===== src/rtl/sevenseg_scan_capture.sv =====
// Samples a multiplexed 7-segment scan, decodes each digit back to a symbol and
// releases a 4-digit frame over valid/ready after it repeats MATCH_FRAMES times.
module sevenseg_scan_capture #(
   parameter int SETTLE       = 4,
   parameter int MATCH_FRAMES = 2,
   parameter bit ACTIVE_LOW   = 1'b1
) (
   input  logic        CLK_in,
   input  logic        RST_in,
   input  logic [3:0]  led_active,
   input  logic [7:0]  led_code,
   output logic        frame_valid,
   input  logic        frame_ready,
   output logic [15:0] frame_digits,
   output logic [3:0]  frame_dp,
   output logic        bad_glyph,
   output logic        overrun
);

   logic [3:0]  act_in, act_r, act_p;
   logic [7:0]  code_in, code_r, code_p;
   logic [7:0]  settle_cnt, settle_nx;
   logic [3:0]  mask;
   logic [15:0] slot_dig;
   logic [3:0]  slot_dp;
   logic [19:0] prev_frame;
   logic [3:0]  match_cnt, match_nx;
   logic        one_hot, held, sample, complete, same, rel, take;
   logic [4:0]  dec;

   // Returns {bad, symbol}; bad patterns map to symbol B.
   function automatic logic [4:0] decode(input logic [6:0] seg);
      logic [4:0] r;
      case (seg)
         7'h3F:   r = 5'h00;
         7'h06:   r = 5'h01;
         7'h5B:   r = 5'h02;
         7'h4F:   r = 5'h03;
         7'h66:   r = 5'h04;
         7'h6D:   r = 5'h05;
         7'h7D:   r = 5'h06;
         7'h07:   r = 5'h07;
         7'h7F:   r = 5'h08;
         7'h6F:   r = 5'h09;
         7'h40:   r = 5'h0A;
         7'h50:   r = 5'h0C;
         7'h79:   r = 5'h0E;
         7'h00:   r = 5'h0F;
         default: r = 5'h1B;
      endcase
      return r;
   endfunction

   assign act_in  = ACTIVE_LOW ? ~led_active : led_active;
   assign code_in = ACTIVE_LOW ? ~led_code   : led_code;

   always_comb begin
      one_hot  = (act_r != 4'd0) && ((act_r & (act_r - 4'd1)) == 4'd0);
      held     = (act_r == act_p) && (code_r == code_p);
      // Counts cycles the current select/code has been held, so a digit shown
      // for SETTLE cycles is sampled; blanking holds the count at zero.
      settle_nx = 8'd0;
      if (one_hot) begin
         if (!held)
            settle_nx = 8'd1;
         else if (settle_cnt != 8'hFF)
            settle_nx = settle_cnt + 8'd1;
         else
            settle_nx = settle_cnt;
      end
      sample   = one_hot && (settle_nx == 8'(SETTLE)) && ((mask & act_r) == 4'd0);
      dec      = decode(code_r[6:0]);
      complete = (mask == 4'hF);
      same     = ({slot_dig, slot_dp} == prev_frame);
      match_nx = 4'd1;
      if (same)
         match_nx = (match_cnt == 4'hF) ? 4'hF : match_cnt + 4'd1;
      // Saturated repeats keep match_nx equal to match_cnt and must not re-release.
      rel  = complete && (match_nx == 4'(MATCH_FRAMES)) && !(same && (match_cnt == match_nx));
      take = frame_valid && frame_ready;
   end

   always_ff @(posedge CLK_in) begin
      if (RST_in) begin
         act_r        <= 4'd0;
         act_p        <= 4'd0;
         code_r       <= 8'd0;
         code_p       <= 8'd0;
         settle_cnt   <= 8'd0;
         mask         <= 4'd0;
         slot_dig     <= 16'd0;
         slot_dp      <= 4'd0;
         prev_frame   <= 20'd0;
         match_cnt    <= 4'd0;
         frame_valid  <= 1'b0;
         frame_digits <= 16'd0;
         frame_dp     <= 4'd0;
         bad_glyph    <= 1'b0;
         overrun      <= 1'b0;
      end else begin
         act_r      <= act_in;
         code_r     <= code_in;
         act_p      <= act_r;
         code_p     <= code_r;
         settle_cnt <= settle_nx;

         mask <= (complete ? 4'd0 : mask) | (sample ? act_r : 4'd0);
         for (int i = 0; i < 4; i++) begin
            if (sample && act_r[i]) begin
               slot_dig[i*4 +: 4] <= dec[3:0];
               slot_dp[i]         <= code_r[7];
            end
         end
         if (sample && dec[4])
            bad_glyph <= 1'b1;

         if (complete) begin
            match_cnt <= match_nx;
            if (!same)
               prev_frame <= {slot_dig, slot_dp};
         end

         if (rel && (!frame_valid || take)) begin
            frame_valid  <= 1'b1;
            frame_digits <= slot_dig;
            frame_dp     <= slot_dp;
         end else if (rel) begin
            overrun <= 1'b1;
         end else if (take) begin
            frame_valid <= 1'b0;
         end
      end
   end

endmodule

===== config.mk =====
export PLATFORM = ihp-sg13g2
export DESIGN_NAME = sevenseg_scan_capture
export DESIGN_NICKNAME = d
export VERILOG_FILES = /design/src/rtl/sevenseg_scan_capture.sv
export SDC_FILE = /design/constraint.sdc
export NUM_CORES = 1
export LEC_CHECK = 0
export BUFFER_PORTS_ARGS = -buffer_cell sg13g2_buf_1
export CAP_MARGIN = 5
export CELL_PAD_IN_SITES_DETAIL_PLACEMENT = 0
export CELL_PAD_IN_SITES_GLOBAL_PLACEMENT = 1
export CORE_MARGIN = 30
export CORE_UTILIZATION = 49
export CTS_CLUSTER_SIZE = 4
export DETAILED_ROUTE_END_ITERATION = 6
export PLACE_DENSITY = 0.87
export SYNTH_ARGS = -nofsm -noshare
export SYNTH_HDL_FRONTEND = slang
export SYNTH_SLANG_ARGS = --single-unit

===== constraint.sdc =====
create_clock -name CLK_in -period 2.1 [get_ports CLK_in]
set_clock_uncertainty 0.2 [all_clocks]
set_input_delay 0.315 -clock CLK_in [delete_from_list [all_inputs] [get_ports CLK_in]]
set_output_delay 0.315 -clock CLK_in [all_outputs]
set_load 0.02 [all_outputs]

* Word-level counts from Yosys, hierarchy flattened
Cells that the tools add are included.
** Operators by class
- Equality and inequality tests :: 23
- Muxes and demuxes :: 11
- Bitwise operators :: 7
- $add $sub $neg :: 3
- Reductions and logical operators :: 25
** Operators with widths (number)
- $eq A7 B7 Y1 const B :: 10
- $pmux W5 S14 :: 1
- $mux W8 :: 3
- $eq A20 B20 Y1 :: 1
- $mux W4 :: 4
- $eq A7 B3 Y1 const B :: 2
- $logic_and A1 B1 Y1 :: 14
- $add A8 B1 Y8 const B :: 1
- $and A4 B4 Y4 :: 2
- $eq A4 B4 Y1 :: 2
- $eq A4 B4 Y1 const B :: 2
- $eq A8 B3 Y1 const B :: 1
- $eq A8 B8 Y1 :: 1
- $logic_not A4 Y1 :: 2
- $ne A8 B8 Y1 const B :: 1
- $not A8 Y8 :: 1
- $eq A7 B6 Y1 const B :: 1
- $logic_not A7 Y1 :: 1
- $reduce_and A2 Y1 :: 3
- $add A4 B1 Y4 const B :: 1
- $eq A4 B2 Y1 const B :: 1
- $not A4 Y4 :: 1
- $or A4 B4 Y4 :: 1
- $reduce_bool A4 Y1 :: 1
- 7 further kinds :: 11
** Storage, ports and cells
- Input bits :: 15
- Register bits :: 103
- Output and inout bits :: 23

* Depth between registers and ports, before layout
Gate-level depths: netlist (run 1).
- Depth after elaboration :: 10
- Depth in mapped cells :: 8
- Depth with buffers taken out :: 6

* Worst setup path after synthesis (run 1)
OpenSTA, ideal clock, no wires.
- Kind :: reg-to-reg
- From :: register code_r[3]
- To :: register slot_dp[1]
- Setup time :: 0.117 ns
- Path buffers :: 2
- Setup slack :: 0.510 ns
- Data arrival time :: 1.273 ns
- Stages on the path, launching flop included :: 9
- Period minus slack after synthesis :: 1.590 ns
- Cells stage by stage :: dfrbpq_1 -> buf_16 -> xnor2_1 -> nand4_1 -> nor4_2 -> nand4_1 -> buf_4 -> mux2_1 -> and2_1
** Between the ends
- Cells in the longest elaborated chain, start to end :: 8
** Ends and longest elaborated chain
- from (decl) :: line 21 : logic [7:0] code_in, code_r, code_p;
- from (signal assigned) :: line 102 : code_r <= code_in;
- $eq A8 B8 Y1 :: line 59 : held = (act_r == act_p) && (code_r == code_p);
- $logic_and A1 B1 Y1 :: line 59
- $mux W8 :: line 64 : if (!held)
- $mux W8 :: line 63 : if (one_hot) begin
- $eq A8 B3 Y1 :: line 71 : sample = one_hot && (settle_nx == 8'(SETTLE)) && ((mask & act_r) == 4'd0);
- $logic_and A1 B1 Y1 (2 in series) :: line 71
- $logic_and A1 B1 Y1 :: line 109 : if (sample && act_r[i]) begin
- to (signal, indexed assignment) :: line 111 : slot_dp[i] <= code_r[7];
- to (decl) :: line 25 : logic [3:0] slot_dp;
No other way between the ends.
A chain may end at the register's enable or synchronous reset.

* Final worst setup path (run 1)
- From :: register slot_dig[7]
- To :: register prev_frame[12]
** Between the ends
- Cells in the longest elaborated chain, start to end :: 3
** Ends and longest elaborated chain
- from (decl) :: line 24 : logic [15:0] slot_dig;
- from (signal, indexed assignment) :: line 110 : slot_dig[i*4 +: 4] <= dec[3:0];
- $eq A20 B20 Y1 :: line 74 : same = ({slot_dig, slot_dp} == prev_frame);
- $not A1 Y1 (no line)
- $reduce_and A2 Y1 (no line)
- to (signal assigned) :: line 120 : prev_frame <= {slot_dig, slot_dp};
- to (decl) :: line 26 : logic [19:0] prev_frame;
No other way between the ends.

==> flow_summary.json, run 1 <==
{
  "critPathCapture": "prev_frame[12]",
  "p_sw_share_pct": 14.5,
  "n_antenna_cell": 0,
  "finalHoldViolCount": 0,
  "cts_root_buf": "sg13g2_buf_4",
  "yosys.cell_types.count": 31,
  "dr_wl_metal4_um": 247,
  "synth_warnings": 1,
  "failed_checks": "max-fanout violations",
  "post-route-util_pct": 57.9,
  "postLayoutCellArea_sq_mm": 0.0108,
  "hp_class": "register to register",
  "pins_over_their_fanout_limit": 1,
  "drive_above_1_share_pct": 3.50,
  "placedInstanceArea_sq_mm": 0.0101,
  "nets": 693,
  "ys.flop_type": "sg13g2_dfrbpq_1",
  "first_pass_iters": 4,
  "worst-endpoint-required_ns": 2.11,
  "num_vias": 3681,
  "worst-slew-pin-transition_ns": 0.426,
  "metal3WireLength_um": 6380,
  "drt_first_iter_violations": 144,
  "ys_seq_area_share_pct": 54.8,
  "postSynthAreaPerCell_sq_um": 18.5,
  "effective_utilization_at_floorplan_pct": 49.5,
  "chipHeight_um": 197,
  "crit_path_top_delay_cell": "sg13g2_nor3_1",
  "global_route.usage.total_pct": 5.34,
  "worst_skew_pair.late_latency_ns": 0.34,
  "internal_power_contribution_mw": 3.32,
  "core_area_sq_mm": 0.0186,
  "detail_route.wirelength.metal2_um": 8180,
  "ff_latch_count_synth": 103,
  "synth_comb_area_leader": "simple AND/OR/NAND/NOR gates",
  "cts_tree": "built",
  "pwr-share-clk_pct": 27.3,
  "cts-root-to-sink-buffers": 2,
  "drt.antenna.violating_nets": 0,
  "ff2ff_setup_slack_ns": 0.21,
  "clock.fmax_mhz": 529,
  "maxCapViolCount": 0,
  "numCtsBuffers": 17,
  "ioPinCount": 38,
  "setup.worst_path.end_class": "register",
  "highest_layer": "Metal4",
  "pre_cts_slack_ns": -0.0622,
  "rr_worst_depth": 8,
  "dpl.hpwl_um": 11400,
  "floorplan.tapcells": 0,
  "fillerInstances": 968,
  "routed_via_density": 5.37,
  "finalCritPeriodShare_pct": 90.0,
  "number_of_instances_in_the_synthesized_netlist": 499,
  "area_delta_synth_final_pct": 17.1,
  "grt_start_max_net_pins": 17,
  "setup_viol_count_final": 0,
  "leakage_nw": 542,
  "max-slew-margin-rel_pct": 83.0,
  "rows": 36,
  "period_minus_slack_ns": 1.89,
  "detail_route.wirelength_um": 14800,
  "power.share.combinational_pct": 3.5,
  "cp_data_arrival_time_ns": 1.90,
  "irDropWorstVdd_v": 0.00444,
  "synth_mux_area_share_pct": 5.12,
  "critical_path_peak_fanout": 7,
  "setup.worst_path.class": "register to register",
  "overall_overflow_remaining_after_global_route": 0,
  "post_route_insts_no_fill": 685,
  "die_width_um": 197,
  "globalplace.congestion": 0.494,
  "p_switching_mw": 0.565,
  "unrepaired_setup_endpoints_after_global_routing": "no",
  "drv_slew": 0,
  "grt_pass1_vias": 3874,
  "synth_compound_gate_area_share_pct": 7.48,
  "synthesis.area_sq_mm": 0.00921,
  "pwr-share-seq_pct": 69.2,
  "critPathLaunch": "slot_dig[7]",
  "report.power.total_mw": 3.88,
  "placed_cells": 643,
  "global_route_wire_length_before_repair_um": 24200,
  "synth-simple-area-share_pct": 21.2,
  "detail_route.drc_violations": 0,
  "port_buffers": 37,
  "grt_antenna_before_repair": 0,
  "cts_h_tree_depth": 4,
  "post_synth_xor_area_fraction_pct": 6.30,
  "clkSlewWorstSetupHoldPaths_ns": 0.04,
  "cp_slowest_stage_delay_ns": 0.28,
  "worstPathCellList": "xnor2_1, nand4_1, nor3_1, a21oi_1, buf_1, buf_1, nand2b_1, a21oi_1",
  "timing.final.ws_setup_ns": 0.209,
  "status": "complete, but fails checks",
  "crit_path_start_kind": "register",
  "critical_path.reg2reg.endpoint": "prev_frame[12]",
  "cts_num_sinks": 103,
  "register_area_sq_mm": 0.00505,
  "power_density_mw_per_mm2": 360,
  "regToRegStartpoint": "slot_dig[7]",
  "die_area_sq_mm": 0.0389,
  "route.detailed.wl_per_inst_um": 21.6,
  "ctsResizeCount": 0,
  "multi_input_comb_area_sq_mm": 0.00369
}
## state kept, by name, summed over array words and instances (netlist names)
signal / flops
act_p: 4
act_r: 4
bad_glyph: 1
code_p: 8
code_r: 8
frame_digits: 16
frame_dp: 4
frame_valid: 1
mask: 4
match_cnt: 4
overrun: 1
prev_frame: 20
settle_cnt: 8
slot_dig: 16
slot_dp: 4
## stage by stage
| step | hold WS (ns) | TNS [ns] |
|---|---|---|
| 4_1_cts | 0.0930 | 0 |
| 6_report | 0.0878 | 0 |
| 3_5_place_dp | 0.0828 | -0.422 |
| 2_1_floorplan | 0.0897 | 0 |
| 3_3_place_gp | 0.0720 | -0.413 |
| 5_1_grt | 0.115 | 0 |
## area by class of cell
class,instances,share of cell area [%]
Clock inverter,9,0.454
Clock buffer,17,3.63
Sequential cell,103,46.8
Tie cell,103,6.93
Multi-Input combinational cell,352,34.2
Inverter,7,0.353
Timing Repair Buffer,94,7.64
## power groups by stage
stage	Combinational, mW	Clock (mW)	Sequential, mW
6_report	0.136	1.06	2.69
5_1_grt	0.153	1.17	2.69
4_1_cts	0.133	1.09	2.69
3_5_place_dp	0.116	0	2.72
3_3_place_gp	0.115	0	2.72
2_1_floorplan	0.109	0	2.71
## metal layers
metal   GRT usage [%]  vias to the layer above
Metal3           8.61                       55
Metal2           13.2                     1580
Metal1              -                     2046
Metal5              0                        -
Metal4              0                        0
## cell families after synthesis
group                     after synthesis
other                                   1
DFF                                   103
xor gates and xnor gates               40
and+or+nand+nor                       216
muxes                                  26
buffers and inverters                  43
AOI/OAI and AO/OA                      70
## worst min path at each step
stage | slack, ns | cells past startpoint | end | from
after detailed placement | 0.08 | 2 | overrun | overrun
after global routing | 0.12 | 2 | overrun | overrun
after global placement | 0.07 | 2 | overrun | overrun
after floorplan | 0.09 | 2 | settle_cnt[7] | settle_cnt[7]
final | 0.09 | 2 | overrun | overrun
after CTS | 0.09 | 2 | overrun | overrun
## synthesized netlist by cell type (all sizes together), types with 11 or more instances
master  number  area, sq um
mux2        26          472
nor2        30          218
a21oi       43          390
nand3       11         99.8
nand2       34          247
buf         36          432
nor2b       29          263
xnor2       37          537
nand2b      27          245
dfrbpq     103         5050
o21ai       14          127
and2        32          290
nor3        16          145
nand4       19          207
## cells in the final DEF, fill, tap and decap left out, drive strengths merged
| master | instances |
|---|---|
| inv | 16 |
| nor3 | 16 |
| nand2b | 27 |
| and2 | 32 |
| nand3b | 3 |
| a21o | 1 |
| nor4 | 6 |
| a221oi | 8 |
| dfrbpq | 103 |
| a21oi | 43 |
| nor2 | 30 |
| and3 | 2 |
| or2 | 3 |
| nand3 | 11 |
| a22oi | 4 |
| mux2 | 26 |
| xor2 | 3 |
| dlygate4sd3 | 14 |
| nand4 | 19 |
| or3 | 1 |
| buf | 97 |
| xnor2 | 37 |
| nor2b | 29 |
| nand2 | 34 |
| and4 | 3 |
| tiehi | 103 |
| o21ai | 14 |
## worst max-delay path, delay by kind of cell, from the launching register on
| kind | cells | cell delay (ns) |
|---|---|---|
| AND/OR/NAND/NOR | 3 | 0.57 |
| AO/OA/AOI/OAI | 2 | 0.36 |
| buffers and inverters | 2 | 0.31 |
| flip-flops | 1 | 0.23 |
| XOR/XNOR | 1 | 0.11 |
## timing repair
action / in CTS / in global routing
hold buffers: 14 / 0
setup endpoints to repair: 17 / 0
endpoints found under the hold margin: 16 / 0
setup buffers: 2 / 0
Power figures use the tool's default switching activity.
==> run 2: changes to the inputs <==
- CORE_MARGIN: 30 -> 20
- clock period: 2.1 -> 1.9 ns (I/O delays scaled with it)
==> run 2 against run 1 <==
Against the previous run:
- worst setup slack worse by 0.059 ns
- first-iteration DRC count grew 32%
- hold slack improved by 0.0045 ns
- clock-buffer cell count is the same
- routed wire length down 2.5%
- the run still ends with max-fanout violations unresolved
- flip-flop and latch count stayed put
- critical path depth is 1 lower
- maximum frequency rose by 8.1%
- utilization is 1.9 points higher
- highest routed layer unchanged
- final area rose by 0.39%
- largest power group unchanged
==> flow_summary.json, run 2 (synthesized netlist as in run 1, its figures left out) <==
{
  "area_delta_synth_final_pct": 17.5,
  "die_area_sq_mm": 0.0314,
  "max_flop_register": "prev_frame",
  "rows": 35,
  "grt_start_max_net_pins": 17,
  "p_switching_mw": 0.632,
  "worst-endpoint-required_ns": 1.92,
  "fin_tns_setup_ns": 0,
  "port_buffers": 37,
  "regToRegStartpoint": "act_r[0]",
  "failed_checks": "max-fanout violations",
  "global_route_wire_length_before_repair_um": 23500,
  "power_density_mw_per_mm2": 397,
  "pwr-share-seq_pct": 69.1,
  "cp_data_arrival_time_ns": 1.77,
  "pwr-share-clk_pct": 27.4,
  "drt_first_iter_violations": 190,
  "irDropWorstVdd_v": 0.00880,
  "critical_path.reg2reg.endpoint": "slot_dig[15]",
  "detail_route.wirelength_um": 14400,
  "ff2ff_setup_slack_ns": 0.15,
  "cts_root_buf": "sg13g2_buf_4",
  "drt.antenna.violating_nets": 0,
  "nets": 693,
  "hp_class": "register to register",
  "setup.worst_path.end_class": "register",
  "ioPinCount": 38,
  "internal_power_contribution_mw": 3.66,
  "core_area_sq_mm": 0.0181,
  "layout.cells.most_common_list": "103 x sg13g2_dfrbpq_1, 103 x sg13g2_tiehi, 73 x sg13g2_buf_1, 42 x sg13g2_a21oi_1, 37 x sg13g2_xnor2_1",
  "leakage_nw": 510,
  "cts_h_tree_depth": 4,
  "finalCritPeriodShare_pct": 92.1,
  "cts_tree": "built",
  "fillerInstances": 923,
  "p_sw_share_pct": 14.7,
  "period_minus_slack_ns": 1.75,
  "unrepaired_setup_endpoints_after_global_routing": "no",
  "rr_worst_depth": 7,
  "overall_overflow_remaining_after_global_route": 0,
  "clock.fmax_mhz": 572,
  "critical_path_peak_fanout": 8,
  "effective_utilization_at_floorplan_pct": 50.9,
  "finalHoldViolCount": 0,
  "first_pass_iters": 5,
  "routed_via_density": 5.48,
  "critPathLaunch": "act_r[0]",
  "grt_antenna_before_repair": 0,
  "power.share.combinational_pct": 3.5,
  "setup_viol_count_final": 0,
  "max-slew-margin-rel_pct": 86.1,
  "cts_num_sinks": 103,
  "floorplan.tapcells": 0,
  "largest_register_ffs": 20,
  "worst_skew_pair.late_latency_ns": 0.34,
  "die_width_um": 177,
  "drive_above_1_share_pct": 4.23,
  "route.detailed.wl_per_inst_um": 21.1,
  "placedInstanceArea_sq_mm": 0.0102,
  "global_route.usage.total_pct": 6.45,
  "maxCapViolCount": 0,
  "critPathCapture": "slot_dig[15]",
  "pins_over_their_fanout_limit": 1,
  "crit_path_start_kind": "register",
  "detail_route.drc_violations": 0,
  "worst-slew-pin-transition_ns": 0.348,
  "drv_slew": 0,
  "numCtsBuffers": 17,
  "dpl.hpwl_um": 10900,
  "chipHeight_um": 177,
  "num_vias": 3756,
  "cts-root-to-sink-buffers": 2,
  "timing.final.ws_setup_ns": 0.151,
  "grt_pass1_vias": 3867,
  "clkSlewWorstSetupHoldPaths_ns": 0.04,
  "postLayoutCellArea_sq_mm": 0.0108,
  "status": "complete, but fails checks",
  "pre_cts_slack_ns": 0.0476,
  "setup.worst_path.class": "register to register",
  "n_antenna_cell": 0,
  "globalplace.congestion": 0.488,
  "reg.largest.list": "prev_frame (20), frame_digits (16), slot_dig (16)",
  "finalHoldWorstSlack_ns": 0.0923
}
run 2: changes by cell type in the layout (fill, tap and decap cells not counted), sizes merged:
cell / before / now
buf: 97 / 98
dlygate4sd3: 14 / 13
run 2: per-layer routing:
metal | routed length [um] | vias to the layer above | GRT usage, %
Metal2 | 8100 | 1654 | 17.0
Metal3 | 6070 | 55 | 9.66
Metal4 | 278 | 0 | 0
Metal5 | 0 | - | 0
Metal1 | - | 2047 | -
run 2: repair_timing:
action	4_1_cts	5_1_grt
endpoints found under the setup margin	0	36
setup buffers	0	1
hold buffers	13	0
resized for setup	0	2
hold endpoints to repair	13	0
run 2: per-stage QoR:
step	power [mW]	std cells	util [%]
floorplan	3.11	601	-
global placement	3.13	645	56.1
detailed placement	3.13	645	56.1
CTS	4.33	684	59.7
global route	4.42	685	59.8
finish	4.30	685	59.8
run 2: how the worst min path moves through the flow:
stage,end,cells past startpoint,slack [ns],startpoint
floorplan,settle_cnt[7],2,0.09,settle_cnt[7]
global placement,overrun,2,0.07,overrun
detailed placement,bad_glyph,2,0.08,bad_glyph
CTS,overrun,2,0.09,overrun
global route,overrun,2,0.11,overrun
finish,overrun,2,0.09,overrun
run 2: cell type report:
class                   count  area [sq um]  share of cell area [%]
clock buffers              17           392                    3.62
clock inverters             9          49.0                   0.452
multi-input cells         352          3700                    34.2
inverters                   7          38.1                   0.352
repair buffers             94           853                    7.88
flip-flops and latches    103          5050                    46.6
tie cells                 103           748                    6.90
run 2: power by group through the flow:
stage,registers [mW],logic (mW),clock network (mW)
global placement,3.00,0.129,0
floorplan,2.99,0.121,0
finish,2.97,0.151,1.18
CTS,2.97,0.147,1.21
global route,2.97,0.169,1.28
detailed placement,3.00,0.130,0
run 2: worst max-delay path: stages, from the launching register on:
cell             delay (ns)
sg13g2_dfrbpq_1        0.26
sg13g2_xnor2_1         0.13
sg13g2_nand4_1         0.18
sg13g2_nor4_2          0.26
sg13g2_nand4_1         0.15
sg13g2_buf_1           0.20
sg13g2_mux2_1          0.18
sg13g2_and2_1          0.08
==> run 3: changes to the inputs <==
- REMOVE_ABC_BUFFERS: not set -> 1
==> run 3 against run 2 <==
Against the previous run:
- routed wire length fell by 0.60%
- maximum frequency barely moved
- clock power barely moved
- critical endpoint is now slot_dp[2]
- critical path depth did not move
- largest power group unchanged
- sequential share of layout area barely moved
- the flow still finishes with violations (max-fanout violations)
==> flow_summary.json, run 3 (synthesized netlist as in run 1, its figures left out) <==
{
  "finalCritPeriodShare_pct": 92.1,
  "drt.antenna.violating_nets": 0,
  "placed_cells": 652,
  "area_delta_synth_final_pct": 17.6,
  "status": "complete, but fails checks",
  "clkSlewWorstSetupHoldPaths_ns": 0.04,
  "failed_checks": "max-fanout violations",
  "first_pass_iters": 4,
  "report.power.total_mw": 4.28,
  "cts_num_sinks": 103,
  "die_area_sq_mm": 0.0314,
  "grt_pass1_vias": 3900,
  "detail_route.drc_violations": 0,
  "worst-slew-pin-transition_ns": 0.339,
  "grt_start_max_net_pins": 17,
  "die_width_um": 177,
  "maxCapViolCount": 0,
  "num_vias": 3712,
  "cts_h_tree_depth": 4,
  "drv_slew": 0,
  "period_minus_slack_ns": 1.75,
  "route.detailed.wl_per_inst_um": 20.7,
  "critical_path.n_buffers_inverters": 1,
  "reg.largest.list": "prev_frame (20), frame_digits (16), slot_dig (16)",
  "setup.worst_path.end_class": "register",
  "crit_path_top_delay_cell": "sg13g2_dfrbpq_1",
  "pins_over_their_fanout_limit": 1,
  "global_route_wire_length_before_repair_um": 23900,
  "placedInstanceArea_sq_mm": 0.0102,
  "dpl.hpwl_um": 11300,
  "cp_data_arrival_time_ns": 1.77,
  "grt_antenna_before_repair": 0,
  "overall_overflow_remaining_after_global_route": 0,
  "cts_root_buf": "sg13g2_buf_4",
  "rows": 35,
  "power_density_mw_per_mm2": 395,
  "hp_class": "input pin to register",
  "numCtsBuffers": 17,
  "worst-endpoint-required_ns": 1.92,
  "unrepaired_setup_endpoints_after_global_routing": "no",
  "timing.critical_path.mode_cell": "sg13g2_nand4_1",
  "cts_tree": "built",
  "max-slew-margin-rel_pct": 86.5,
  "crit_path_start_kind": "register",
  "drive_above_1_share_pct": 3.32,
  "cp_slowest_stage_delay_ns": 0.27,
  "crit_family": "simple AND/OR/NAND/NOR gates",
  "setup_viol_count_final": 0,
  "port_buffers": 37,
  "effective_utilization_at_floorplan_pct": 50.9,
  "finalHoldViolCount": 0,
  "max_flop_register": "prev_frame",
  "setup.worst_path.class": "register to register",
  "floorplan.tapcells": 0,
  "worstPathCellList": "xnor2_1, nand4_1, nor4_2, nand4_1, buf_1, mux2_1, and2_1",
  "nets": 701,
  "drt_first_iter_violations": 147,
  "worst_skew_pair.late_latency_ns": 0.33,
  "cts-root-to-sink-buffers": 2,
  "detail_route.wirelength_um": 14400,
  "largest_register_ffs": 20,
  "clock.fmax_mhz": 571,
  "critical_path_peak_fanout": 8,
  "finalHoldWorstSlack_ns": 0.0139,
  "irDropWorstVdd_v": 0.00652,
  "leakage_nw": 503,
  "routed_via_density": 5.36,
  "postLayoutCellArea_sq_mm": 0.0108,
  "chipHeight_um": 177,
  "n_antenna_cell": 0,
  "post_route_insts_no_fill": 693,
  "layout.cells.most_common_list": "103 x sg13g2_dfrbpq_1, 103 x sg13g2_tiehi, 85 x sg13g2_buf_1, 43 x sg13g2_a21oi_1, 37 x sg13g2_xnor2_1",
  "globalplace.congestion": 0.495,
  "global_route.usage.total_pct": 6.51,
  "core_area_sq_mm": 0.0181,
  "ioPinCount": 38
}
[run 3: changes by cell type in the layout (fill, tap and decap cells not counted), sizes merged]
cell | before | now
buf | 98 | 106
[run 3: cell type report]
cell class	instances	area (sq um)
Clock buffer	17	392
Clock inverter	9	49.0
Fill cell	950	7260
Inverter	7	38.1
Multi-Input combinational cell	352	3690
Sequential cell	103	5050
Tie cell	103	748
Timing Repair Buffer	102	876
[run 3: where the power goes]
| group | switching, mW | total, mW | internal (mW) |
|---|---|---|---|
| Combinational | 0.0918 | 0.153 | 0.0614 |
| Sequential | 0.0155 | 2.97 | 2.95 |
| Clock | 0.511 | 1.16 | 0.649 |
| Total | 0.618 | 4.28 | 3.66 |
[run 3: metal layers]
layer	routed length, um	share of wire (%)	global-route usage, %	up-vias
Metal1	-	-	-	2054
Metal2	8090	56	17.1	1589
Metal3	5970	42	9.85	65
Metal4	288	2.0	0	4
Metal5	8	0.056	0	-
[run 3: timing repair]
| action | CTS | global route |
|---|---|---|
| hold buffers | 13 | 0 |
| hold endpoints to repair | 13 | 0 |
| setup endpoints to repair | 17 | 0 |
| resized for setup | 0 | 0 |
| setup buffers | 2 | 0 |
[run 3: final timing paths]
path	slack (ns)	start	to	depth (start not counted)
worst min register to register	0.09	overrun	overrun	2
worst min-delay path	0.01	RST_in	code_p[2]	2
worst max-delay path	0.15	act_r[1]	slot_dp[2]	7
worst max register to register	0.15	act_r[1]	slot_dp[2]	7
[run 3: per-stage QoR]
stage | setup TNS [ns] | setup slack [ns] | util [%]
6_report | 0 | 0.150 | 59.9
4_1_cts | 0 | 0.132 | 59.9
2_1_floorplan | -7.26 | -0.363 | -
5_1_grt | 0 | 0.000716 | 59.9
3_5_place_dp | -0.308 | -0.0285 | 56.2
3_3_place_gp | -0.0921 | -0.0207 | 56.2
